[config.mk]
export PLATFORM = ihp-sg13g2
export DESIGN_NAME = acumulador_flags_8bits
export DESIGN_NICKNAME = d
export VERILOG_FILES = /design/src/rtl/acumulador_flags_8bits.sv
export SDC_FILE = /design/constraint.sdc
export NUM_CORES = 1
export LEC_CHECK = 0
export ABC_CLOCK_PERIOD_IN_PS = 1900
export BUFFER_PORTS_ARGS = -buffer_cell sg13g2_buf_2
export CORE_MARGIN = 22
export CORE_UTILIZATION = 45
export CTS_CLUSTER_SIZE = 5
export DETAILED_ROUTE_END_ITERATION = 6
export MAX_ROUTING_LAYER = Metal4
export PLACE_DENSITY_LB_ADDON = 0.3
export RECOVER_POWER = 100
export SLEW_MARGIN = 20
export SYNTH_ARGS = -nofsm -noshare
export SYNTH_HDL_FRONTEND = slang
export SYNTH_SLANG_ARGS = --single-unit
[constraint.sdc]
create_clock -name clock -period 1.9 [get_ports clock]
set_input_delay 0.19 -clock clock [delete_from_list [all_inputs] [get_ports clock]]
set_output_delay 0.19 -clock clock [all_outputs]
set_load 0.05 [all_outputs]
[src/rtl/acumulador_flags_8bits.sv]
// Accumulator sequencing stage around an external 8-bit signed adder.
// Accepts LOAD/ADD/SUB/CLEAR commands and returns acc plus Z/N/P/V flags.
module acumulador_flags_8bits #(
    parameter int WIDTH   = 8,
    parameter int COUNT_W = 8
) (
    input  logic               clock,
    input  logic               reset,
    input  logic               in_valid,
    output logic               in_ready,
    input  logic [1:0]         in_op,
    input  logic [WIDTH-1:0]   in_data,
    output logic [WIDTH-1:0]   add_a,
    output logic [WIDTH-1:0]   add_b,
    input  logic [WIDTH-1:0]   add_s,
    input  logic               add_z,
    input  logic               add_n,
    input  logic               add_p,
    output logic               out_valid,
    input  logic               out_ready,
    output logic [WIDTH-1:0]   acc,
    output logic               z,
    output logic               n,
    output logic               p,
    output logic               v,
    output logic [COUNT_W-1:0] op_count
);

    typedef enum logic [1:0] {
        IDLE = 2'b00,
        EXEC = 2'b01,
        RESP = 2'b10
    } state_t;

    localparam logic [1:0] OP_LOAD  = 2'b00;
    localparam logic [1:0] OP_ADD   = 2'b01;
    localparam logic [1:0] OP_SUB   = 2'b10;
    localparam logic [1:0] OP_CLEAR = 2'b11;

    localparam logic [WIDTH-1:0]   ONE_D = WIDTH'(1);
    localparam logic [COUNT_W-1:0] ONE_C = COUNT_W'(1);

    state_t           state;
    logic [1:0]       op_r;
    logic [WIDTH-1:0] d_r;
    logic             v_next;

    // Adder operands from the latched command; SUB feeds the two's complement of d_r
    always_comb begin
        add_a = '0;
        add_b = '0;
        unique case (op_r)
            OP_LOAD: begin
                add_b = d_r;
            end
            OP_ADD: begin
                add_a = acc;
                add_b = d_r;
            end
            OP_SUB: begin
                add_a = acc;
                add_b = (~d_r) + ONE_D;
            end
            OP_CLEAR: begin
                add_a = '0;
                add_b = '0;
            end
            default: begin
                add_a = '0;
                add_b = '0;
            end
        endcase
    end

    // Signed overflow judged against the raw operand so SUB of the most negative value is exact
    always_comb begin
        v_next = 1'b0;
        unique case (op_r)
            OP_ADD: v_next = (add_a[WIDTH-1] == d_r[WIDTH-1])
                           & (add_s[WIDTH-1] != add_a[WIDTH-1]);
            OP_SUB: v_next = (add_a[WIDTH-1] != d_r[WIDTH-1])
                           & (add_s[WIDTH-1] != add_a[WIDTH-1]);
            default: v_next = 1'b0;
        endcase
    end

    // Command FSM with registered handshake outputs and result capture
    always_ff @(posedge clock or posedge reset) begin
        if (reset) begin
            state     <= IDLE;
            op_r      <= OP_LOAD;
            d_r       <= '0;
            acc       <= '0;
            z         <= 1'b1;
            n         <= 1'b0;
            p         <= 1'b1;
            v         <= 1'b0;
            op_count  <= '0;
            in_ready  <= 1'b1;
            out_valid <= 1'b0;
        end else begin
            unique case (state)
                IDLE: begin
                    if (in_valid) begin
                        op_r     <= in_op;
                        d_r      <= in_data;
                        in_ready <= 1'b0;
                        state    <= EXEC;
                    end
                end
                EXEC: begin
                    acc       <= add_s;
                    z         <= add_z;
                    n         <= add_n;
                    p         <= add_p;
                    v         <= v_next;
                    op_count  <= op_count + ONE_C;
                    out_valid <= 1'b1;
                    state     <= RESP;
                end
                RESP: begin
                    if (out_ready) begin
                        out_valid <= 1'b0;
                        in_ready  <= 1'b1;
                        state     <= IDLE;
                    end
                end
                default: begin
                    out_valid <= 1'b0;
                    in_ready  <= 1'b1;
                    state     <= IDLE;
                end
            endcase
        end
    end

endmodule

==> impl_metrics.toml, run 1 <==
[timing]
timing.final.crit_period_ns = 1.47
final_min_period_over_clock_period_pct = 77.2
finalHoldViolCount = 0
timing.final.setup_violations = 0
fin_worst_skew_ns = 0.00237
max_clock_freq_ghz = 0.682
slew_limit_fails = 0
slew_margin_rel_pct = 83.5
final_critical_path_setup_slack_ns = 0.433
worst-slew-pin-transition_ns = 0.413
setup_total_negative_slack_ns = 0
rsz0062_at_grt = "false"
number_of_max_fanout_violations_in_the_final_report = 0

[drt]
vias_per_cell = 5.37
antenna_left = 0
drt_drc_violations_left = 0
detailedRoute.firstPassIterationCount = 3
wirelength_um = 5700
routed_wl_per_cell_um = 24.7
drt_iter0_markers = 31
routed-via-count = 1240

[worst_setup_path]
critical_path.cell_chain = "or4_1 -> nor4_1 -> o21ai_1 -> nand2b_1 -> buf_1"
timing.critical_path.required_ns = 1.71
cpMaxStageDelayCell = "or4_1"
timing.rr.start = "state[0]"
crit_path_start = "d_r[1]"
setup.worst_path.end_class = "output port"
cp-start-kind = "flip-flop"
timing.critical_path.to = "add_b[6]"
rr_worst_depth = 4
critical_path_peak_fanout = 7
r2r-end = "op_count[7]"
timing.critical_path.buf_inv = 1
critical_path_depth = 5
critical_path_arrival_ns = 1.28
critical_path_class = "flip-flop to output port"
worst-r2r-setup-slack_ns = 0.71
cp_top_family = "simple AND/OR/NAND/NOR gates"
cp_slowest_stage_delay_ns = 0.31

[clock_network]
cts_setup_buffers = 0
ctsLongestPathBuffers = 2
clock_sinks = 34
clock_latency_ns = 0.22
number_of_instances_resized_during_post_cts_repair = 0
tritoncts.num_buffers = 9
cts_root_buf = "buf_4"
cts_hold_buffers = 0
tritoncts = "built"
cts_htree_levels = 3
worst_setup_hold_path_clk_slew_ns = 0.04

[yosys]
synthDistinctLibCells = 28
postSynthAreaPerCell_um2 = 19.5
postSynthNetCount = 175
synth.yosys.seq_area_share_pct = 56.9
synth.ff_latch_count = 34
synth-main-ff-cell = "dfrbpq_1"
postSynthCellCount = 150
synth.cell_area_um2 = 2930
synth_warnings = 1

[place]
gp_congestion = 0.687
detailedPlacementHpwl_um = 4510
io_buffers = 62
dpl_worst_slack_ns = 0.719
placed_cells = 216
placed_cell_area_um2 = 3510

[floorplanning]
floorplan.rows = 21
core_area_um2 = 6360
die_h_um = 125
start_util_pct = 46.0
well_tap_count = 0
die_w_um = 125
die-area_um2 = 15500
floorplan.io_pins = 63

[grt]
grt_first_pass_wirelength_um = 8960
grt.overflow.total = 0
number_of_antenna_violations_at_the_first_check_in_global_routing = 0
first_global_vias = 1370
grt_util_all_layers_pct = 7.47
pin_count_of_the_biggest_net_entering_global_routing = 9

[layout]
area.growth.synth_to_final_pct = 22.4
final_cell_count_no_fill = 231
layout.nets = 252
fin_area_um2 = 3580
layout-drive-gt1-share_pct = 14.7
antenna-diode-count = 0

[hold_path]
min_path_cells = 2
worstHoldPathType = "input port to flip-flop"

[run_status]
run_status = "completed"

[flow_run]
drv_cap = 0

[pwr]
vdd_drop_max_mv = 3.41
power.leakage_uw = 0.186
total_power_density_per_cell_area_nw_per_um2 = 978
sequential cells by signal (all words and copies together) (netlist names), 2 cells and up:
signal and flops:
acc 8, d_r 8, op_count 8, op_r 2
state 2
logic make-up after synthesis:
kind of cell           count (synthesis)  share of synthesized area, %
XOR/XNOR                              10                          4.96
buffers and inverters                 15                          3.41
multiplexers                          18                          11.2
AND/OR/NAND/NOR                       50                          16.2
AO/OA/AOI/OAI                         23                          7.37
flip-flops                            34                          56.9
stage by stage:
step	total power [µW]	hold slack, ns	utilization (%)
after floorplan	2810	0.263	-
after global placement	3280	0.271	55.2
after detailed placement	3310	0.275	55.2
after CTS	3670	0.0963	57.7
after global routing	3710	0.0905	56.3
final	3510	0.109	56.3
Yosys cell counts, drive strengths merged, types with 3 or more instances:
cell type  instances  area share [%]
dfrbpq            34              57
mux2              18              11
o21ai             18             5.6
nand2             14             3.5
inv               11             2.0
nor3               9             3.3
and2               8             2.5
xnor2              8             4.0
nand2b             5             1.7
buf                4             1.4
nand3              3            0.93
cell usage in the layout (no fill, tap or decap):
cell type	Yosys	routed
a22oi_1	2	2
nand3_1	3	3
nor4_2	1	1
nor2b_1	2	2
inv_1	11	17
mux2_1	18	18
or2_1	2	2
nor4_1	1	1
nand2b_1	4	5
xor2_1	2	2
a21oi_1	2	2
nor3_1	7	9
and2_1	8	8
xnor2_1	8	8
or3_1	1	1
nand4_1	1	1
buf_2	2	24
a21o_1	1	1
o21ai_1	18	18
dfrbpq_1	34	34
nand2_1	14	14
nor2_1	1	1
buf_1	1	46
or4_1	1	1
buf_4	1	9
nand3b_1	1	1
routing by layer:
metal / routed length [µm] / vias to the layer above / global-route usage (%)
Metal1: - / 697 / -
Metal2: 3240 / 539 / 14.1
Metal3: 2450 / 4 / 8.10
Metal4: 9 / 0 / 0
Metal5: 0 / - / -
area by class of cell:
type | instances | area [µm²]
clock buffers | 9 | 131
clock inverters | 6 | 32.7
fillers | 381 | 2780
inverters | 11 | 59.9
multi-input cells | 101 | 1140
flip-flops and latches | 34 | 1670
repair buffers | 70 | 552
power breakdown:
part | switching [µW] | internal [µW]
combinational | 1090 | 472
sequential | 197 | 1400
clock | 171 | 183
total | 1460 | 2050
worst reg2reg max path, stage by stage, from the launching register on:
cell	delay [ns]
dfrbpq_1	0.23
nand2b_1	0.23
nor3_1	0.29
nand4_1	0.21
xnor2_1	0.12
worst min-delay path by stage:
stage | startpoint | end | slack, ns
after floorplan | p | p | 0.26
after global routing | add_p | p | 0.09
after global placement | op_count[7] | op_count[7] | 0.27
final | add_p | p | 0.11
after CTS | add_p | p | 0.1
after detailed placement | op_count[7] | op_count[7] | 0.27
Note: power is estimated with default switching activity, not from simulation.
==> run 2, diff against run 1 <==
Settings changed: ABC_AREA from default to 1, ABC_CLOCK_PERIOD_IN_PS 1900 to 1300.
Clock period 1.9 ns to 1.3 ns, I/O delays scaled along.
==> impl_metrics.toml, run 2 <==
[drt]
routed-via-count = 1286
vias_per_cell = 5.00
antenna_left = 0
detailedRoute.firstPassIterationCount = 4
wirelength_um = 5670
wl_metal3_um = 2350
drt_iter0_markers = 40
routed_wl_per_cell_um = 22.1
drt_drc_violations_left = 0
metal4_wirelength_um = 41
detail_route.wirelength.metal2_um = 3280

[grt]
grt_util_all_layers_pct = 7.41
grt.overflow.total = 0
first_global_vias = 1325
grt_first_pass_wirelength_um = 8770
number_of_antenna_violations_at_the_first_check_in_global_routing = 0
pin_count_of_the_biggest_net_entering_global_routing = 9

[layout]
layout-drive-gt1-share_pct = 22.2
largestRegisters = "acc (8), d_r (8), op_count (8)"
area.growth.synth_to_final_pct = 28.5
antenna-diode-count = 0
commonest_non_fill_non_tap_cells_in_the_layout = "42 x buf_1, 32 x dfrbpq_1, 31 x buf_2"
layout_commonest_cell = "buf_1"
layout.nets = 278
fill_cells = 329

[clock_network]
tritoncts.num_buffers = 9
cts_root_buf = "buf_4"
cts_hold_buffers = 0
tritoncts = "built"
ctsLongestPathBuffers = 2
worst_setup_hold_path_clk_slew_ns = 0.04
clock_latency_ns = 0.22
cts_htree_levels = 3
clock_sinks = 34

[timing]
slew_limit_fails = 0
slew_margin_rel_pct = 88.0
number_of_max_fanout_violations_in_the_final_report = 0
fin_worst_skew_ns = 0.00366
timing.final.crit_period_ns = 1.24
worst-slew-pin-transition_ns = 0.301
rsz0062_at_grt = "true"
timing.final.setup_violations = 0
final_min_period_over_clock_period_pct = 95.5
fin_worst_hold_slack_ns = 0.0420
finalHoldViolCount = 0
max_clock_freq_ghz = 0.806
final_critical_path_setup_slack_ns = 0.0589

[pwr]
total_power_density_per_cell_area_nw_per_um2 = 1460
power.switching_fraction_pct = 41.6
power.net_switching_uw = 2240
power.share.clock_pct = 9.6
power.leakage_uw = 0.165
internal-power_uw = 3140
vdd_drop_max_mv = 9.18
p_seq_share_pct = 41.3
combinational_group_share_of_total_power_pct = 49.1

[floorplanning]
start_util_pct = 47.7
die_w_um = 124
floorplan.rows = 20
well_tap_count = 0
die-area_um2 = 15400
die_h_um = 124
floorplan.io_pins = 63
core_area_um2 = 6020

[run_status]
run_status = "completed"

[yosys]
post-synth-top-count-cell = "dfrbpq_1"
postSynthNetCount = 195
synth-main-ff-cell = "dfrbpq_1"
synth.cell_area_um2 = 2870
synth.ff_latch_count = 34
postSynthAreaPerCell_um2 = 16.9
synth.top_cell.area_share_pct = 58.0
synth.yosys.seq_area_share_pct = 58.0
synthDistinctLibCells = 20
synth_warnings = 1
post-synth-top-area-cell = "dfrbpq_1"
postSynthCellCount = 170
synth.top_cells.by_count = "34 x dfrbpq_1, 25 x nor2_1, 23 x inv_1, 19 x a21oi_1, 15 x nand2_1"
synth_area_leaders = "dfrbpq_1 58%, nor2_1 6.3%, a21oi_1 6.0%"

[hold_path]
min-delay-start = "add_p"
holdPathEnd = "p"
min_path_cells = 2
worstHoldPathType = "input port to flip-flop"

[worst_setup_path]
critical_path_class = "flip-flop to output port"
timing.rr.start = "state[0]"
r2r-end = "op_count[7]"
worst-r2r-setup-slack_ns = 0.08
cp-start-kind = "flip-flop"
critical_path_arrival_ns = 1.11
rr_worst_depth = 9
timing.critical_path.required_ns = 1.17
critical_path_peak_fanout = 3
setup.worst_path.end_class = "output port"

[flow_run]
drv_cap = 0

[place]
io_buffers = 62
detailedPlacementHpwl_um = 4580
gp_congestion = 0.713
dpl_worst_slack_ns = 0.199
run 2: through the flow:
step                total power, µW  TNS, ns  utilization (%)  cells  instance area [µm²]
finish                         5390        0             61.3    257                 3690
global placement               4800        0             57.8    238                 3480
floorplan                      4070        0                -    170                 2870
detailed placement             4830        0             57.8    238                 3480
global route                   5690   -0.152             61.3    257                 3690
CTS                            5400        0             61.0    254                 3670
run 2: worst max-delay path: stages, from the launching register on:
cell and delay (ns):
dfrbpq_2 0.19, nor2_2 0.07, nand3_1 0.14, nor2b_2 0.10, nand3_1 0.10, nand3_1 0.06, nand2_1 0.06, nor2b_2 0.06
buf_8 0.10
run 2: kinds of logic after synthesis:
group	count (synthesis)	synth area share (%)
AO/OA/AOI/OAI	25	7.95
XOR/XNOR	12	6.06
buffers and inverters	28	5.62
flip-flops	34	58.0
multiplexers	6	3.79
AND/OR/NAND/NOR	65	18.6
run 2: metal layers:
layer | track usage [%] | share of wire [%] | vias up
Metal3 | 7.74 | 41 | 10
Metal5 | - | 0 | -
Metal4 | 0 | 0.72 | 0
Metal1 | - | - | 732
Metal2 | 14.4 | 58 | 544
run 2: how the worst max path moves through the flow:
stage / slack, ns / start / to / cells past startpoint
2_1_floorplan: 0.08 / op_r[1] / v / 6
3_3_place_gp: 0.24 / d_r[0] / add_b[7] / 8
3_5_place_dp: 0.20 / state[0] / op_count[7] / 9
4_1_cts: 0.004 / d_r[1] / add_b[7] / 8
5_1_grt: -0.06 / d_r[0] / add_b[7] / 8
6_report: 0.06 / d_r[0] / add_b[7] / 8
run 2: area by class of cell:
cell class	count	area, µm²	share of cell area [%]
inverters	24	136	3.69
clock inverters	6	32.7	0.885
clock buffers	9	131	3.54
multi-input cells	108	1070	28.9
repair buffers	76	657	17.8
flip-flops and latches	34	1670	45.2
run 2: power by group through the flow:
stage / combinational [µW] / sequential [µW] / clock [µW]
after floorplan: 1480 / 2590 / 0
after global placement: 2570 / 2220 / 0
after detailed placement: 2590 / 2240 / 0
after CTS: 2640 / 2230 / 535
after global routing: 2850 / 2260 / 579
final: 2640 / 2230 / 517
run 2: timing repair:
| action | CTS | global route |
|---|---|---|
| pin swaps | 3 | 3 |
| setup endpoints to repair | 2 | 8 |
| gates resized for setup | 5 | 11 |
| setup buffers | 1 | 3 |
==> run 3, diff against run 2 <==
Settings changed: REMOVE_ABC_BUFFERS from default to 1.
==> impl_metrics.toml, run 3 (synthesized netlist as in run 2, its figures left out) <==
[timing]
number_of_max_fanout_violations_in_the_final_report = 0
fin_worst_skew_ns = 0.00460
finalHoldViolCount = 0
timing.final.crit_period_ns = 1.22
timing.final.setup_violations = 0
slew_limit_fails = 0
rsz0062_at_grt = "true"
max_clock_freq_ghz = 0.823
final_min_period_over_clock_period_pct = 93.5
slew_margin_rel_pct = 90.3
final_critical_path_setup_slack_ns = 0.0847
worst-slew-pin-transition_ns = 0.244

[layout]
largestRegisters = "acc (8), d_r (8), op_count (8)"
layout.nets = 280
commonest_non_fill_non_tap_cells_in_the_layout = "41 x buf_1, 36 x buf_2, 31 x dfrbpq_1"
final_cell_count_no_fill = 259
antenna-diode-count = 0
layout_commonest_cell = "buf_1"
area.growth.synth_to_final_pct = 27.5
layout-drive-gt1-share_pct = 21.6

[clock_network]
clock_sinks = 34
clock_latency_ns = 0.22
tritoncts = "built"
cts_root_buf = "buf_4"
ctsLongestPathBuffers = 2
cts_htree_levels = 3
cts_hold_buffers = 0
worst_setup_hold_path_clk_slew_ns = 0.04
tritoncts.num_buffers = 9

[hold_path]
min_path_cells = 2
worstHoldPathType = "input port to flip-flop"

[worst_setup_path]
cp-start-kind = "flip-flop"
critical_path_arrival_ns = 1.09
r2r-end = "op_count[7]"
crit_path_start = "d_r[0]"
setup.worst_path.end_class = "output port"
critical_path_peak_fanout = 3
critical_path_class = "flip-flop to output port"
timing.critical_path.required_ns = 1.17
timing.rr.start = "state[0]"
rr_worst_depth = 9
timing.critical_path.to = "add_b[6]"
worst-r2r-setup-slack_ns = 0.14

[pwr]
power.leakage_uw = 0.165
vdd_drop_max_mv = 10.7
total_power_density_per_cell_area_nw_per_um2 = 1440

[floorplanning]
floorplan.io_pins = 63
die_h_um = 124
core_area_um2 = 6020
start_util_pct = 47.7
well_tap_count = 0
floorplan.rows = 20
die_w_um = 124
die-area_um2 = 15400

[grt]
grt_util_all_layers_pct = 7.54
number_of_antenna_violations_at_the_first_check_in_global_routing = 0
pin_count_of_the_biggest_net_entering_global_routing = 9
grt.overflow.total = 0
grt_first_pass_wirelength_um = 9140
first_global_vias = 1434

[flow_run]
drv_cap = 0

[place]
gp_congestion = 0.700
placed_cells = 241
dpl_worst_slack_ns = 0.168
io_buffers = 62
detailedPlacementHpwl_um = 4680

[run_status]
run_status = "completed"

[drt]
drt_iter0_markers = 59
routed_wl_per_cell_um = 21.9
routed-via-count = 1300
vias_per_cell = 5.02
drt_drc_violations_left = 0
antenna_left = 0
wirelength_um = 5670
detailedRoute.firstPassIterationCount = 7
## run 3: cell count changes in the layout (fill, tap and decap cells not counted), moves of 2 or more
| cell | change |
|---|---|
| buf_2 | +5 |
| buf_8 | -2 |
| nor2_1 | +2 |
| nor2_2 | -2 |
## run 3: worst min path at each step
stage	to	start	slack, ns
after floorplan	p	add_p	0.20
after global placement	z	add_z	0.26
after detailed placement	z	add_z	0.27
after CTS	z	add_z	0.04
after global routing	z	add_z	0.04
final	z	add_z	0.05
## run 3: power breakdown
| part | switching [µW] | internal, µW |
|---|---|---|
| clock | 242 | 267 |
| sequential | 195 | 2040 |
| combinational | 1760 | 764 |
## run 3: metrics by stage
| stage | hold WS (ns) | area (µm²) | utilization [%] | power [µW] | TNS, ns |
|---|---|---|---|---|---|
| final | 0.0472 | 3670 | 60.8 | 5260 | 0 |
| after CTS | 0.0372 | 3700 | 61.4 | 5400 | 0 |
| after detailed placement | 0.269 | 3510 | 58.2 | 4830 | 0 |
| after floorplan | 0.202 | 2840 | - | 4060 | 0 |
| after global routing | 0.0390 | 3670 | 60.8 | 5570 | -0.0551 |
| after global placement | 0.263 | 3510 | 58.2 | 4790 | 0 |
## run 3: cell type report
class / instances / area [µm²]
multi-input cells: 108 / 1050
clock buffers: 9 / 131
repair buffers: 78 / 648
clock inverters: 6 / 32.7
fillers: 338 / 2360
inverters: 24 / 136
flip-flops and latches: 34 / 1670
## run 3: critical path, stage by stage (launching register included)
cell      delay (ns)
dfrbpq_2        0.20
nor2_2          0.06
nand3_1         0.12
nor2b_2         0.10
a21oi_1         0.09
xnor2_1         0.10
nor2_1          0.06
buf_2           0.15
## run 3: metal layers
metal | wire length (µm) | up-vias | GRT usage (%)
Metal1 | - | 738 | -
Metal2 | 3100 | 548 | 13.6
Metal3 | 2490 | 14 | 8.67
Metal4 | 76 | 0 | 0
Metal5 | 0 | - | -
## run 3: timing repair
action	CTS	global route
endpoints found under the hold margin	0	0
resized for setup	6	4
endpoints found under the setup margin	3	3
setup buffers	1	2
pin swaps	3	3
